[config.mk]
export PLATFORM = ihp-sg13g2
export DESIGN_NAME = sram_arbiter
export DESIGN_NICKNAME = d
export VERILOG_FILES = /design/src/rtl/sram_arb_pkg.sv /design/src/rtl/sram_arbiter.sv
export SDC_FILE = /design/constraint.sdc
export NUM_CORES = 1
export LEC_CHECK = 0
export BUFFER_PORTS_ARGS = -buffer_cell sg13g2_buf_2
export CAP_MARGIN = 15
export CORE_MARGIN = 17
export CORE_UTILIZATION = 29
export DETAILED_ROUTE_END_ITERATION = 6
export MAX_ROUTING_LAYER = Metal4
export SETUP_SLACK_MARGIN = 0.2
export SYNTH_ARGS = -nofsm -noshare
export SYNTH_HDL_FRONTEND = slang
export SYNTH_SLANG_ARGS = --single-unit
[constraint.sdc]
create_clock -name HCLK -period 1.7 [get_ports HCLK]
set_clock_uncertainty 0.15 [all_clocks]
set_input_delay 0.34 -clock HCLK [delete_from_list [all_inputs] [get_ports HCLK]]
set_output_delay 0.34 -clock HCLK [all_outputs]
set_load 0.01 [all_outputs]
[src/rtl/sram_arb_pkg.sv]
// Shared types and defaults for the CPU/DMA SRAM arbiter.
// Imported by the arbiter and by anything that names its states or ports.
package sram_arb_pkg;

  typedef enum logic [1:0] {
    ARB,
    LOCK_P0,
    LOCK_P1
  } state_t;

  localparam int P_CPU = 0;
  localparam int P_DMA = 1;

  localparam int ADDR_W_DEF    = 14;
  localparam int DATA_W_DEF    = 8;
  localparam int MAX_BURST_DEF = 16;

endpackage

[src/rtl/sram_arbiter.sv]
// Round-robin CPU/DMA arbiter for the single-port SRAM with bounded
// burst locking and a registered one-cycle read-return pipe.
module sram_arbiter
  import sram_arb_pkg::*;
#(
  parameter int ADDR_W    = ADDR_W_DEF,
  parameter int DATA_W    = DATA_W_DEF,
  parameter int MAX_BURST = MAX_BURST_DEF
) (
  input  logic              HCLK,
  input  logic              HRESETn,
  input  logic              REQ0,
  input  logic              REQ1,
  input  logic              WE0,
  input  logic              WE1,
  input  logic              LOCK0,
  input  logic              LOCK1,
  input  logic [ADDR_W-1:0] ADDR0,
  input  logic [ADDR_W-1:0] ADDR1,
  input  logic [DATA_W-1:0] WDATA0,
  input  logic [DATA_W-1:0] WDATA1,
  output logic              GNT0,
  output logic              GNT1,
  output logic [DATA_W-1:0] RDATA0,
  output logic [DATA_W-1:0] RDATA1,
  output logic              RVALID0,
  output logic              RVALID1,
  output logic              SRAMCS,
  output logic              SRAMWEN,
  output logic [ADDR_W-1:0] SRAMADDR,
  output logic [DATA_W-1:0] SRAMWDATA,
  input  logic [DATA_W-1:0] SRAMRDATA
);

  localparam int BW = $clog2(MAX_BURST + 1);
  localparam logic [BW-1:0] BMAX = BW'(MAX_BURST);

  state_t        state, state_n;
  logic          last, last_n;
  logic [BW-1:0] bcnt, bcnt_n;
  logic [1:0]    rd_pend;

  logic          win0, win1;
  logic          own;
  logic          lock_own;
  logic          lk_win;
  logic          req_other;
  logic [BW-1:0] cnt_inc;

  always_ff @(posedge HCLK or negedge HRESETn) begin
    if (!HRESETn) begin
      state   <= ARB;
      last    <= 1'b1;
      bcnt    <= '0;
      rd_pend <= 2'b00;
    end else begin
      state   <= state_n;
      last    <= last_n;
      bcnt    <= bcnt_n;
      rd_pend <= {GNT1 & ~WE1, GNT0 & ~WE0};
    end
  end

  always_comb begin
    win0      = 1'b0;
    win1      = 1'b0;
    state_n   = state;
    last_n    = last;
    bcnt_n    = bcnt;
    own       = (state == LOCK_P1);
    lk_win    = 1'b0;
    req_other = 1'b0;
    cnt_inc   = (bcnt >= BMAX) ? BMAX : bcnt + 1'b1;
    lock_own  = (state == LOCK_P0 && REQ0) ||
                (state == LOCK_P1 && REQ1);
    if (lock_own) begin
      win0      = ~own;
      win1      = own;
      lk_win    = own ? LOCK1 : LOCK0;
      req_other = own ? REQ0 : REQ1;
      bcnt_n    = cnt_inc;
      last_n    = own;
      if (!lk_win || (cnt_inc == BMAX && req_other)) begin
        state_n = ARB;
        bcnt_n  = '0;
      end
    end else begin
      // A lock whose owner dropped REQ falls through to plain arbitration
      win0      = REQ0 & (~REQ1 | last);
      win1      = REQ1 & (~REQ0 | ~last);
      lk_win    = win1 ? LOCK1 : LOCK0;
      req_other = win1 ? REQ0 : REQ1;
      state_n   = ARB;
      bcnt_n    = '0;
      if (win0 || win1) begin
        last_n = win1;
        if (lk_win && !(MAX_BURST == 1 && req_other)) begin
          state_n = win1 ? LOCK_P1 : LOCK_P0;
          bcnt_n  = BW'(1);
        end
      end
    end
  end

  assign GNT0      = win0 & HRESETn;
  assign GNT1      = win1 & HRESETn;
  assign SRAMCS    = GNT0 | GNT1;
  assign SRAMWEN   = GNT1 ? WE1 : (GNT0 & WE0);
  assign SRAMADDR  = win1 ? ADDR1 : ADDR0;
  assign SRAMWDATA = win1 ? WDATA1 : WDATA0;

  assign RVALID0 = rd_pend[P_CPU];
  assign RVALID1 = rd_pend[P_DMA];
  assign RDATA0  = rd_pend[P_CPU] ? SRAMRDATA : '0;
  assign RDATA1  = rd_pend[P_DMA] ? SRAMRDATA : '0;

endmodule

[ihp-sg13g2_excerpts/config.mk]
# Excerpt of ihp-sg13g2/config.mk
# A value set with ?= is a default, which the design's own settings replace.
export DONT_USE_CELLS += \
sg13g2_lgcp_1 \
sg13g2_sighold \
sg13g2_slgcp_1 \
sg13g2_dfrbp_2
export CORE_MARGIN ?= 17.5
export PLACE_DENSITY ?= 0.65
export MIN_ROUTING_LAYER    ?= Metal2
export MAX_ROUTING_LAYER    ?= Metal5
[ihp-sg13g2_excerpts/tech.lef]
# Excerpt of ihp-sg13g2/lef/sg13g2_tech.lef
LAYER Metal2
  TYPE ROUTING ;
  DIRECTION VERTICAL ;
  PITCH 0.48 ;
  WIDTH 0.20 ;
END Metal2
LAYER Metal3
  TYPE ROUTING ;
  DIRECTION HORIZONTAL ;
  PITCH 0.42 ;
  WIDTH 0.20 ;
END Metal3
LAYER Metal4
  TYPE ROUTING ;
  DIRECTION VERTICAL ;
  PITCH 0.48 ;
  WIDTH 0.20 ;
END Metal4
LAYER Metal5
  TYPE ROUTING ;
  DIRECTION HORIZONTAL ;
  PITCH 0.42 ;
  WIDTH 0.20 ;
END Metal5
# Excerpt of ihp-sg13g2/lef/sg13g2_stdcell.lef
SITE CoreSite
  CLASS CORE ;
  SIZE 0.48 BY 3.78 ;
END CoreSite
[ihp-sg13g2_excerpts/setRC.tcl]
# Excerpt of ihp-sg13g2/setRC.tcl
# Resistance in kohm and capacitance in pF, per um of wire. Final timing uses extracted values instead.
set_layer_rc -layer Metal2 -resistance 2.53519E-03 -capacitance 1.69121E-04
set_layer_rc -layer Metal3 -resistance 1.54329E-03 -capacitance 1.82832E-04
set_layer_rc -layer Metal4 -resistance 6.31424E-04 -capacitance 1.66454E-04
set_layer_rc -layer Metal5 -resistance 6.84051E-04 -capacitance 8.57431E-05
set_wire_rc -signal -resistance 2.07259E-03 -capacitance 1.73072E-04
set_wire_rc -clock -resistance 2.48603E-03 -capacitance 1.44812E-04
[ihp-sg13g2_excerpts/cells.lib]
/* Excerpt of the cell library that the flow read, with its values unchanged. Cells: for some kinds
   of gate, the type with the most total area after synthesis (run 1). It also covers part of the
   worst setup path after synthesis (run 1). Delay tables are given for some arcs of that path, cut
   to the rows and columns near its slews and loads. Of an arc's conditions, only those that set its
   delay on the path are kept. Further tables are examples, with their first few index points only.
   Other cells, attributes and tables are omitted. */
/* ihp-sg13g2/lib/sg13g2_stdcell_typ_1p20V_25C.lib */
library (sg13g2_stdcell_typ_1p20V_25C) {
  delay_model : table_lookup;
  capacitive_load_unit (1,pf);
  leakage_power_unit : "1pW";
  time_unit : "1ns";
  voltage_unit : "1V";
  nom_temperature : 25;
  nom_voltage : 1.2;
  operating_conditions (sg13g2_stdcell_typ_1p20V_25C) {
    process : 1;
    temperature : 25;
    voltage : 1.2;
  }
  lu_table_template (TIMING_DELAY_7x7ds1) {
    variable_1 : input_net_transition;
    variable_2 : total_output_net_capacitance;
  }
  power_lut_template (passive_POWER_7x1ds1) {
    variable_1 : input_transition_time;
  }
  cell (sg13g2_a21oi_2) {
    area : 14.5152;
    pin (Y) {
      direction : "output";
      function : "!((A1*A2)+B1)";
      timing () {
        related_pin : "B1";
        timing_sense : negative_unate;
        timing_type : combinational;
        when : "(A1 * !A2)";
        cell_rise (TIMING_DELAY_7x7ds1) {
          index_1 ("0.0186, 0.0966");
          index_2 ("0.001, 0.0468");
          values ( \
            "0.0401992, 0.177198", \
            "0.0660543, 0.212434" \
          );
        }
      }
    }
    pin (A1) {
      direction : "input";
      capacitance : 0.00581304;
    }
    pin (A2) {
      direction : "input";
      capacitance : 0.00608028;
    }
    pin (B1) {
      direction : "input";
      capacitance : 0.00564011;
    }
  }
  cell (sg13g2_and2_1) {
    area : 9.072;
    cell_leakage_power : 137.61;
    pin (X) {
      direction : "output";
      function : "(A*B)";
    }
    pin (A) {
      direction : "input";
      capacitance : 0.00254256;
    }
    pin (B) {
      direction : "input";
      capacitance : 0.00253612;
    }
  }
  cell (sg13g2_buf_8) {
    area : 23.5872;
    pin (X) {
      direction : "output";
      function : "A";
      timing () {
        related_pin : "A";
        timing_sense : positive_unate;
        timing_type : combinational;
        cell_rise (TIMING_DELAY_7x7ds1) {
          index_1 ("0.0186, 0.0966, 0.174");
          index_2 ("0.001, 0.1872, 0.312");
          values ( \
            "0.0558704, 0.128711, 0.172578", \
            "0.0936785, 0.167695, 0.211413", \
            "0.118276, 0.194256, 0.23788" \
          );
        }
      }
    }
    pin (A) {
      direction : "input";
      capacitance : 0.00856578;
    }
  }
  cell (sg13g2_dfrbpq_1) {
    area : 48.9888;
    cell_leakage_power : 510.516;
    pin (Q) {
      direction : "output";
      function : "IQ";
    }
    pin (CLK) {
      direction : "input";
      capacitance : 0.00276968;
      internal_power () {
        rise_power (passive_POWER_7x1ds1) {
          index_1 ("0.0186, 0.0966");
          values ( \
            "0.0110468, 0.0106605" \
          );
        }
      }
    }
    pin (D) {
      direction : "input";
      capacitance : 0.00141962;
    }
    pin (RESET_B) {
      direction : "input";
      capacitance : 0.00508666;
    }
    ff (IQ,IQN) {
      clear : "RESET_B'";
      clocked_on : "CLK";
      next_state : "D";
    }
  }
  cell (sg13g2_inv_1) {
    area : 5.4432;
    pin (Y) {
      direction : "output";
      function : "!(A)";
      timing () {
        related_pin : "A";
        timing_sense : negative_unate;
        timing_type : combinational;
        cell_fall (TIMING_DELAY_7x7ds1) {
          index_1 ("0.0186, 0.0966, 0.174");
          index_2 ("0.001, 0.0234, 0.039");
          values ( \
            "0.0198838, 0.0721482, 0.106608", \
            "0.0396842, 0.11785, 0.155482", \
            "0.0504068, 0.151895, 0.196172" \
          );
        }
      }
    }
    pin (A) {
      direction : "input";
      capacitance : 0.00286745;
    }
  }
  cell (sg13g2_mux2_1) {
    area : 18.144;
    cell_leakage_power : 246.339;
    pin (X) {
      direction : "output";
      function : "(!S*A0)+(S*A1)";
      timing () {
        related_pin : "S";
        timing_sense : negative_unate;
        timing_type : combinational;
        when : "(A0 * !A1)";
        cell_fall (TIMING_DELAY_7x7ds1) {
          index_1 ("0.0186, 0.0966");
          index_2 ("0.001, 0.0234");
          values ( \
            "0.138607, 0.204684", \
            "0.171992, 0.237997" \
          );
        }
      }
    }
    pin (A0) {
      direction : "input";
      capacitance : 0.00278055;
    }
    pin (A1) {
      direction : "input";
      capacitance : 0.00288461;
    }
    pin (S) {
      direction : "input";
      capacitance : 0.00505031;
    }
  }
  cell (sg13g2_o21ai_1) {
    area : 9.072;
    cell_leakage_power : 126.64;
    pin (Y) {
      direction : "output";
      function : "!((A1+A2)*B1)";
    }
    pin (A1) {
      direction : "input";
      capacitance : 0.00337155;
    }
    pin (A2) {
      direction : "input";
      capacitance : 0.0033406;
    }
    pin (B1) {
      direction : "input";
      capacitance : 0.00320963;
    }
  }
}
## Use of the excerpt's cells after synthesis (run 1)

Instances and area:

| cell type | count | area (um^2) |
|---|---|---|
| dfrbpq_1 | 10 | 489.9 |
| mux2_1 | 19 | 344.7 |
| and2_1 | 18 | 163.3 |
| o21ai_1 | 9 | 81.6 |
| buf_8 | 3 | 70.8 |
| inv_1 | 6 | 32.7 |
| a21oi_2 | 2 | 29.0 |
| types not in the excerpt (16) | 40 | 420.9 |
| total | 107 | 1632.9 |

## Slew, load and delay along the worst setup path after synthesis (run 1)

OpenSTA, ideal clock, no wires.

| start of the path | value |
|---|---|
| kind | input-to-output |
| arrival at the input port | 0.3400 ns |

Arc by arc:

| cell type | arc | transitions | input transition (ns) | load capacitance (pF) | cell delay (ns) |
|---|---|---|---|---|---|
| buf_8 | A to X | rise to rise | 0.0000 | 0.0299 | 0.0581 |
| inv_1 | A to Y | rise to fall | 0.0275 | 0.0083 | 0.0402 |
| a21oi_2 | B1 to Y | fall to rise | 0.0332 | 0.0358 | 0.1504 |
| buf_8 | A to X | rise to rise | 0.1725 | 0.0510 | 0.1382 |
| mux2_1 | S to X | rise to fall | 0.0448 | 0.0100 | 0.1764 |

| end of the path | value |
|---|---|
| data arrival time | 0.9033 ns |
| data required time | 1.2100 ns |
| setup slack | 0.3067 ns |

==> metrics, run 1 <==
status finished, final reports clean; ANT nets after route 0; CTS Root Cell buf_4; Crit Path Max Fanout 5; CP most frequent cell a21oi_2; Critical Path End Type output pin; post-detail-place hpwl 4.98 mm; # rows 19; Peak Freq 632 MHz; mean routed wirelength per cell 25.1 µm; Iteration-0 DRC Markers 37; number of CTS-inserted buffers 3; final worst path period share 93.1%; Ant. Diodes 0; All-Layer GR Usage 8.95%; Post-Synthesis Mean Instance Area 15.3 µm²; slowest cell on the critical path dfrbpq_2; crit-path cells nor2b_2, a21oi_2, a21oi_2, buf_1, buf_8, nand2_2, o21ai_1, buf_2; Setup-failing EPs final 0; Total Wirelength 5.82 mm; max-fanout violation count 0; Final GP Congestion 0.739; largest stage delay on the critical path 190 ps; Clock transition at path regs 40 ps; starting density of the core 30.6%; # Taps 0; Die Ht 109 µm; maximum vdd drop 1630 µV; Worst Hold Depth 2; RSZ-0062 raised after global routing true; initial antenna violation count 0; Pwr per Cell Area 258 nW/µm²; Syn Nets 167; Net count, final 294; Hold-fix buffers, CTS 0; CP arrival 1090 ps; drt pass-1 iters 3; CTS H-tree depth 1; CTS Buffer Depth 2; Worst Reg-to-Reg Cells 6; Synth-to-Final Area Change 70.6%; Post-synth top flop dfrbpq_1; Syn. warnings 1; Vias per Instance 5.15; via count 1194; Final Max Slew Viols 0; Synth top cells by count 19 x mux2_1, 18 x and2_1, 10 x dfrbpq_1; Core Util, Final 52.1%; io pins 104; share of layout cells above drive strength 1 53.4%; Skew-Pair Late Insertion Delay 170 ps; WL Metal2 3.52 mm; Leakage Power 175 nW; drc violations 0; Distinct cells, synth 23; most numerous cell in the Yosys netlist mux2_1; CP Class flop to output pin; Worst Setup Start Kind flop; Syn Inst Count 107; Post-Syn Area 1630 µm²; Slew HR 93.6%; fin crit period 1580 ps; number of fillers in the final layout 348; die width 109 µm; TritonCTS clock tree done; Seq/Total Area, Yosys 30.0%; setup total negative slack 0 ps; Clock Sinks 10; leading area contributor after synthesis dfrbpq_1; first-pass GRT wire length 8.39 mm; die area 11900 µm²; largest net degree at the start of global routing 9; Metal4 WL 47 µm; Metal3 wire length 2.25 mm; worst min-delay path category input pin to flop; multi-input logic area 1050 µm²; max-cap violations 0; vias in the first global route 1221; register bit total from synthesis 10; top-area cell type share of the netlist area 30.0%; largest cells by area after synthesis dfrbpq_1 30%, mux2_1 21%, and2_1 10%, o21ai_1 5.0%, buf_8 4.3%; number of port buffers 103; final hold vios 0; register area 494 µm²; aggregate global routing overflow 0; Critical Path RT 1210 ps; CORE AREA 5340 µm²; Slew @ Worst Pin 161 ps
-- worst max-delay path: cells and delay by family, from the launching register on --
family | cells | cell delay (ps)
AOI/OAI and AO/OA | 3 | 260
and+or+nand+nor | 2 | 180
DFF | 1 | 190
buffers and inverters | 3 | 290
-- kinds of logic after synthesis --
family	synth area share, %
and+or+nand+nor	22.6
DFF	30.0
buffers and inverters	6.33
muxes	24.8
xor gates and xnor gates	2.67
AOI/OAI and AO/OA	13.7
-- flip-flops by register name, indices dropped and copies added, names as in the netlist --
signal	count
bcnt	5
last	1
state	2
rd_pend	2
-- final cells by class --
cell class              count  area share, %
multi-input cells          88           37.7
inverters                   6           1.17
clock buffers               3           1.56
repair buffers            125           41.9
flip-flops and latches     10           17.7
-- per-layer routing --
layer,up-vias,global-route usage [%],part of all wire (%)
Metal1,632,-,-
Metal2,548,18.4,60
Metal3,14,8.56,39
Metal4,0,0,0.81
Metal5,-,-,0
-- stage by stage --
step,instance area (µm²),setup WS (ps),total power [mW],hold WS [ps],instances
final,2790,117,0.719,146,232
after global routing,2790,46.2,0.755,142,232
after CTS,2740,126,0.712,141,229
after detailed placement,2580,94.0,0.576,164,218
after global placement,2580,108,0.576,173,218
after floorplan,1630,307,0.466,141,107
-- cell usage in the layout, fill, tap and decap left out, types with 3 or more instances in the layout --
cell      instances
mux2_2            3
mux2_1           19
dfrbpq_1          8
a21o_1            3
buf_1            14
buf_4             3
buf_2           107
buf_8             4
inv_1             6
and2_1           18
nand3_1           4
o21ai_1           9
nor2_1            5
a21oi_1           7
nand2_1           4
-- power breakdown --
group	total (mW)	internal, mW	switching [mW]
sequential	0.344	0.335	0.00906
combinational	0.261	0.154	0.106
clock	0.115	0.0647	0.0500
total	0.719	0.554	0.165
-- what timing repair did --
action	4_1_cts	5_1_grt
pin swaps	2	1
gates resized for setup	10	6
cloned	0	0
endpoints found under the setup margin	25	25
setup buffers	8	3
-- path summary, 6_finish.rpt --
kind	from	end	slack, ps
max in group asynchronous	HRESETn	bcnt[1]	950
hold reg to reg	bcnt[4]	bcnt[3]	180
min in group asynchronous	HRESETn	rd_pend[1]	240
setup reg to reg	state[1]	bcnt[1]	530
hold / removal	WE1	rd_pend[1]	150
setup / recovery	state[1]	SRAMWEN	120
(Power assumes the default switching activity.)
==> run 2: changes to the inputs <==
--- a/config.mk
+++ b/config.mk
@@ -9,6 +9,7 @@
 export CAP_MARGIN = 15
 export CORE_MARGIN = 17
 export CORE_UTILIZATION = 29
+export CTS_BUF_LIST = sg13g2_buf_2
 export DETAILED_ROUTE_END_ITERATION = 6
 export MAX_ROUTING_LAYER = Metal4
 export SETUP_SLACK_MARGIN = 0.2
==> run 2 against run 1 <==
  * Die area did not move
  * Highest routed layer unchanged
  * Critical path type unchanged
  * Flip-flop and latch count did not move
  * Critical path depth fell by 1
  * Non-clock buffer count fell by 1
  * Largest power group unchanged
  * Utilization decreased by 0.71 points
  * Clock power decreased by 28%
  * Power down 5.3%
==> metrics, run 2 (same netlist as run 1, synthesis figures left out) <==
R2R setup slack 460 ps (was 530 ps); # Taps 0 (unchanged); number of port buffers 103 (unchanged); die area 11900 µm² (unchanged); CTS Buffer Depth 2 (unchanged); CTS H-tree depth 1 (unchanged); largest stage delay on the critical path 210 ps (was 190 ps); slowest cell on the critical path dfrbpq_2 (unchanged); CORE AREA 5340 µm² (unchanged); Critical Path RT 1210 ps (about the same); RSZ-0062 raised after global routing true (unchanged); post-detail-place hpwl 4.98 mm (unchanged); r2r startpoint state[1] (unchanged); drt pass-1 iters 4 (was 3); Pwr per Cell Area 248 nW/µm² (was 258 nW/µm²); Slew @ Worst Pin 163 ps (was 161 ps); final worst path period share 93.3% (was 93.1%); most common cell after layout, fill and taps aside buf_2 (unchanged); Slew HR 93.5% (was 93.6%); Vias per Instance 5.15 (about the same); Setup-failing EPs final 0 (unchanged); Iteration-0 DRC Markers 52 (was 37); CTS Root Cell buf_2 (was buf_4); mean routed wirelength per cell 25.0 µm (was 25.1 µm); Worst Setup SP state[1] (unchanged); Leakage Power 176 nW (was 175 nW); status finished, final reports clean (unchanged); first-pass GRT wire length 8.37 mm (was 8.39 mm); largest net degree at the start of global routing 9 (unchanged); max-fanout violation count 0 (unchanged); Ant. Diodes 0 (unchanged); top register by number of flip-flops bcnt (unchanged); max reg flops 5 (unchanged); Synth-to-Final Area Change 68.2% (was 70.6%); vias in the first global route 1216 (was 1221); Crit Path Max Fanout 8 (was 5); All-Layer GR Usage 8.93% (was 8.95%); Power Total 0.681 mW (was 0.719 mW); maximum vdd drop 1190 µV (was 1630 µV); Worst Hold Depth 2 (unchanged); Critical Path End Type output pin (unchanged); crit-path cells nor2b_2, a21oi_2, a21oi_2, buf_2, buf_8, mux2_1, buf_2 (was nor2b_2, a21oi_2, a21oi_2, buf_1, buf_8, nand2_2, o21ai_1, buf_2); initial antenna violation count 0 (unchanged); io pins 104 (unchanged); most frequent cells in the layout 111 x buf_2, 19 x mux2_1, 18 x and2_1, 13 x buf_1, 9 x o21ai_1 (was 107 x buf_2, 19 x mux2_1, 18 x and2_1, 14 x buf_1, 9 x o21ai_1); final hold vios 0 (unchanged); number of CTS-inserted buffers 3 (unchanged); Largest regs bcnt: 5 flops, rd_pend: 2 flops, state: 2 flops (unchanged); Total Wirelength 5.78 mm (was 5.82 mm); TritonCTS clock tree done (unchanged); Net count, final 293 (was 294); Worst R2R End bcnt[1] (unchanged); CP Class flop to output pin (unchanged); share of layout cells above drive strength 1 53.7% (was 53.4%); CP arrival 1100 ps (was 1090 ps); Clock transition at path regs 60 ps (was 40 ps); Final GP Congestion 0.739 (unchanged); die width 109 µm (unchanged); via count 1190 (was 1194); Clock Sinks 10 (unchanged); Die Ht 109 µm (unchanged); Final Max Slew Viols 0 (unchanged); Skew-Pair Late Insertion Delay 160 ps (was 170 ps); fin crit period 1590 ps (was 1580 ps); drc violations 0 (unchanged); Core Util, Final 51.4% (was 52.1%); Hold-fix buffers, CTS 0 (unchanged); # rows 19 (unchanged); crit path to SRAMADDR[12] (was SRAMWEN); Worst Setup Start Kind flop (unchanged); Worst Reg-to-Reg Cells 6 (unchanged); ANT nets after route 0 (unchanged); Peak Freq 630 MHz (was 632 MHz); max-cap violations 0 (unchanged); aggregate global routing overflow 0 (unchanged); worst min-delay path category input pin to flop (unchanged); setup total negative slack 0 ps (unchanged); starting density of the core 30.6% (unchanged)
==> run 2: critical path, delay by kind of cell (launching register included) <==
kind	cells	cell delay [ps]
buffers and inverters	3	280
multiplexers	1	160
AO/OA/AOI/OAI	2	160
AND/OR/NAND/NOR	1	120
flip-flops	1	210
==> run 2: how the worst min path moves through the flow <==
| stage | start | to | slack, ps |
|---|---|---|---|
| CTS | WE1 | rd_pend[1] | 140 |
| floorplan | bcnt[4] | bcnt[3] | 140 |
| detailed placement | bcnt[4] | bcnt[3] | 160 |
| finish | WE0 | rd_pend[0] | 150 |
| global route | WE1 | rd_pend[1] | 140 |
| global placement | bcnt[4] | bcnt[3] | 170 |
==> run 2: layout make-up <==
| type | instances | area, µm² |
|---|---|---|
| flip-flops and latches | 10 | 494 |
| multi-input cells | 88 | 1050 |
| clock buffers | 3 | 27.2 |
| repair buffers | 124 | 1140 |
| fillers | 348 | 2600 |
| inverters | 6 | 32.7 |
==> run 2: where the power goes <==
part	switching [mW]	total [mW]	internal [mW]
Clock	0.0477	0.0830	0.0351
Combinational	0.106	0.256	0.150
Sequential	0.00906	0.342	0.333
Total	0.163	0.681	0.518
==> run 2: stage by stage <==
stage / cell area, µm² / setup slack (ps) / hold WS (ps) / std cells
floorplan: 1630 / 307 / 141 / 107
global route: 2750 / 23.4 / 139 / 231
CTS: 2670 / 124 / 144 / 227
detailed placement: 2580 / 94.0 / 164 / 218
finish: 2750 / 113 / 151 / 231
global placement: 2580 / 108 / 173 / 218
==> run 2: what timing repair did <==
item | CTS | global route
setup buffers | 6 | 4
gates resized for setup | 7 | 6
setup endpoints to repair | 25 | 25
pin swaps | 1 | 1
==> run 2: layer usage <==
layer / up-vias / wire length [µm] / track usage (%)
Metal5: - / 0 / -
Metal4: 0 / 50 / 0
Metal3: 17 / 2200 / 8.38
Metal2: 546 / 3530 / 18.6
Metal1: 627 / - / -
==> run 3: changes to the inputs <==
==> constraint.sdc (replaced) <==
create_clock -name HCLK -period 2 [get_ports HCLK]
set_clock_uncertainty 0.15 [all_clocks]
set_input_delay 0.4 -clock HCLK [delete_from_list [all_inputs] [get_ports HCLK]]
set_output_delay 0.4 -clock HCLK [all_outputs]
set_load 0.01 [all_outputs]
==> run 3 against run 2 <==
  * Sequential share of layout area increased by 0.63 points
  * Cell count decreased by 3.0%
  * Routed wire length decreased by 4.4%
  * Critical path depth unchanged
  * Non-clock buffer count decreased by 7
  * Largest cell class unchanged
  * First-iteration DRC count decreased by 25%
  * Critical endpoint is now SRAMADDR[13]
  * Register-to-register slack improved by 310 ps
  * Cell area decreased by 3.8%
  * Utilization decreased by 1.9 points
==> metrics, run 3 (same netlist as run 1, synthesis figures left out) <==
status finished, final reports clean (unchanged); number of fillers in the final layout 337 (was 348); fin crit period 1700 ps; WL Metal2 3.37 mm (was 3.53 mm); Critical Path End Type output pin (unchanged); largest net degree at the start of global routing 9 (unchanged); Crit Path Max Fanout 8 (unchanged); Leakage Power 185 nW (was 176 nW); drt pass-1 iters 4 (unchanged); vias in the first global route 1176 (was 1216); Final Max Slew Viols 0 (unchanged); Critical Path RT 1450 ps (was 1210 ps); All-Layer GR Usage 8.67% (was 8.93%); Vias per Instance 5.13 (was 5.15); starting density of the core 30.6% (unchanged); Clock transition at path regs 60 ps (about the same); setup total negative slack 0 ps (unchanged); final hold slack 186 ps (was 151 ps); Core Util, Final 49.5% (was 51.4%); share of layout cells above drive strength 1 52.2% (was 53.7%); drc violations 0 (unchanged); Skew-Pair Late Insertion Delay 160 ps (about the same); Worst Hold Launch bcnt[4] (was WE0); initial antenna violation count 0 (unchanged); aggregate global routing overflow 0 (unchanged); register area 492 µm² (was 494 µm²); Clock Sinks 10 (unchanged); Placed Cells incl. Taps 217 (was 218); Synth-to-Final Area Change 61.9% (was 68.2%); # rows 19 (unchanged); max-fanout violation count 0 (unchanged); max-cap violations 0 (unchanged); most common cell after layout, fill and taps aside buf_2 (unchanged); Finished Layout Cells 224 (was 231); CORE AREA 5340 µm² (unchanged); share of power burned in combinational logic 35.9% (was 37.6%); Pwr per Cell Area 212 nW/µm² (was 248 nW/µm²); ANT nets after route 0 (unchanged); via count 1148 (was 1190); Die Ht 109 µm (unchanged); final worst path period share 84.9%; CTS Buffer Depth 2 (unchanged); CP Class flop to output pin (unchanged); Slew HR 93.6% (was 93.5%); io pins 104 (unchanged); mean routed wirelength per cell 24.7 µm (was 25.0 µm); NetSw 0.131 mW (was 0.163 mW); # Taps 0 (unchanged); most frequent cells in the layout 108 x buf_2, 19 x mux2_1, 18 x and2_1, 11 x buf_1 (was 111 x buf_2, 19 x mux2_1, 18 x and2_1, 13 x buf_1, 9 x o21ai_1); number of CTS-inserted buffers 3 (unchanged); die area 11900 µm² (unchanged); first-pass GRT wire length 8.24 mm (was 8.37 mm); worst hold endpoint bcnt[3] (was rd_pend[0]); Iteration-0 DRC Markers 39 (was 52); Final GP Congestion 0.730 (was 0.739); Total Wirelength 5.53 mm (was 5.78 mm); Ant. Diodes 0 (unchanged); Setup-failing EPs final 0 (unchanged); die width 109 µm (unchanged); CTS H-tree depth 1 (unchanged); multi-input logic area 1050 µm² (about the same); top register by number of flip-flops bcnt (unchanged); maximum vdd drop 5920 µV (was 1190 µV); Reg power frac 51.9% (was 50.2%); Worst Reg-to-Reg Cells 6 (unchanged); TritonCTS clock tree done (unchanged); Largest regs bcnt: 5 flops, rd_pend: 2 flops, state: 2 flops (unchanged); Metal4 WL 28 µm (was 50 µm); max reg flops 5 (unchanged); number of port buffers 103 (unchanged); post-detail-place hpwl 4.89 mm (was 4.98 mm); worst min-delay path category flop to flop (was input pin to flop); Net count, final 286 (was 293); final hold vios 0 (unchanged); R2R setup slack 770 ps (was 460 ps); CP arrival 1150 ps (was 1100 ps); Peak Freq 589 MHz; r2r startpoint state[1] (unchanged); clock network power share 12.2% (about the same); internal power 0.428 mW (was 0.518 mW); Worst R2R End bcnt[2] (was bcnt[1]); Worst Hold Depth 1 (was 2); Switching Share 23.4% (was 23.9%); Worst Setup Start Kind flop (unchanged); Metal3 wire length 2.13 mm (was 2.20 mm); Slew @ Worst Pin 160 ps (was 163 ps); RSZ-0062 raised after global routing false (was true); CTS Root Cell buf_2 (unchanged)
## run 3: changes by cell type in the layout (fill, tap and decap cells not counted)
cell | before | now
buf_1 | 13 | 11
buf_2 | 111 | 108
nand2b_2 | 0 | 1
buf_4 | 0 | 1
nand2_2 | 1 | 0
buf_8 | 3 | 0
nand2_1 | 4 | 5
dfrbpq_2 | 2 | 1
dfrbpq_1 | 8 | 9
a21oi_2 | 3 | 2
a21oi_1 | 6 | 7
nand2b_1 | 1 | 0
## run 3: power by group through the flow
stage	registers [mW]	clock network [mW]	logic (mW)
after floorplan	0.294	0	0.102
after global routing	0.291	0.0801	0.217
after detailed placement	0.294	0	0.195
after CTS	0.289	0.0731	0.198
final	0.290	0.0684	0.201
after global placement	0.294	0	0.194
## run 3: repair_timing
item / in CTS / in global routing
gates resized for setup: 3 / 3
hold buffers: 0 / 0
endpoints found under the setup margin: 13 / 17
setup buffers: 1 / 3
gates cloned: 0 / 0
pin swaps: 1 / 1
## run 3: metal layers
| layer | part of all wire [%] | GRT usage (%) |
|---|---|---|
| Metal5 | 0 | - |
| Metal4 | 0.51 | 0 |
| Metal3 | 39 | 8.29 |
| Metal2 | 61 | 17.9 |
## run 3: per-stage QoR
step                setup WS [ps]  total power, mW  cell area [µm²]
global route                  205            0.588             2640
CTS                           253            0.561             2610
floorplan                     487            0.396             1630
finish                        301            0.560             2640
detailed placement            233            0.489             2570
global placement              249            0.488             2570
## run 3: worst max-delay path: stages (launching register included)
cell,delay [ps]
dfrbpq_2,210
nand2b_2,100
a21oi_2,70
a21oi_2,150
buf_1,110
buf_1,90
mux2_2,180
buf_2,90
## run 3: worst max-delay path by stage
stage | startpoint | end | slack (ps) | cells past startpoint
after floorplan | REQ1 | SRAMADDR[10] | 490 | 5
after global placement | REQ1 | SRAMADDR[5] | 250 | 6
after detailed placement | REQ1 | SRAMADDR[6] | 230 | 6
after CTS | state[1] | SRAMADDR[6] | 250 | 6
after global routing | state[1] | SRAMWDATA[7] | 200 | 7
final | state[1] | SRAMADDR[13] | 300 | 7
## run 3: layout make-up
| class | instances | area share (%) |
|---|---|---|
| clock buffer | 3 | 1.03 |
| inverter | 6 | 1.24 |
| timing repair buffer | 117 | 39.6 |
| multi-input combinational | 88 | 39.5 |
| sequential | 10 | 18.6 |
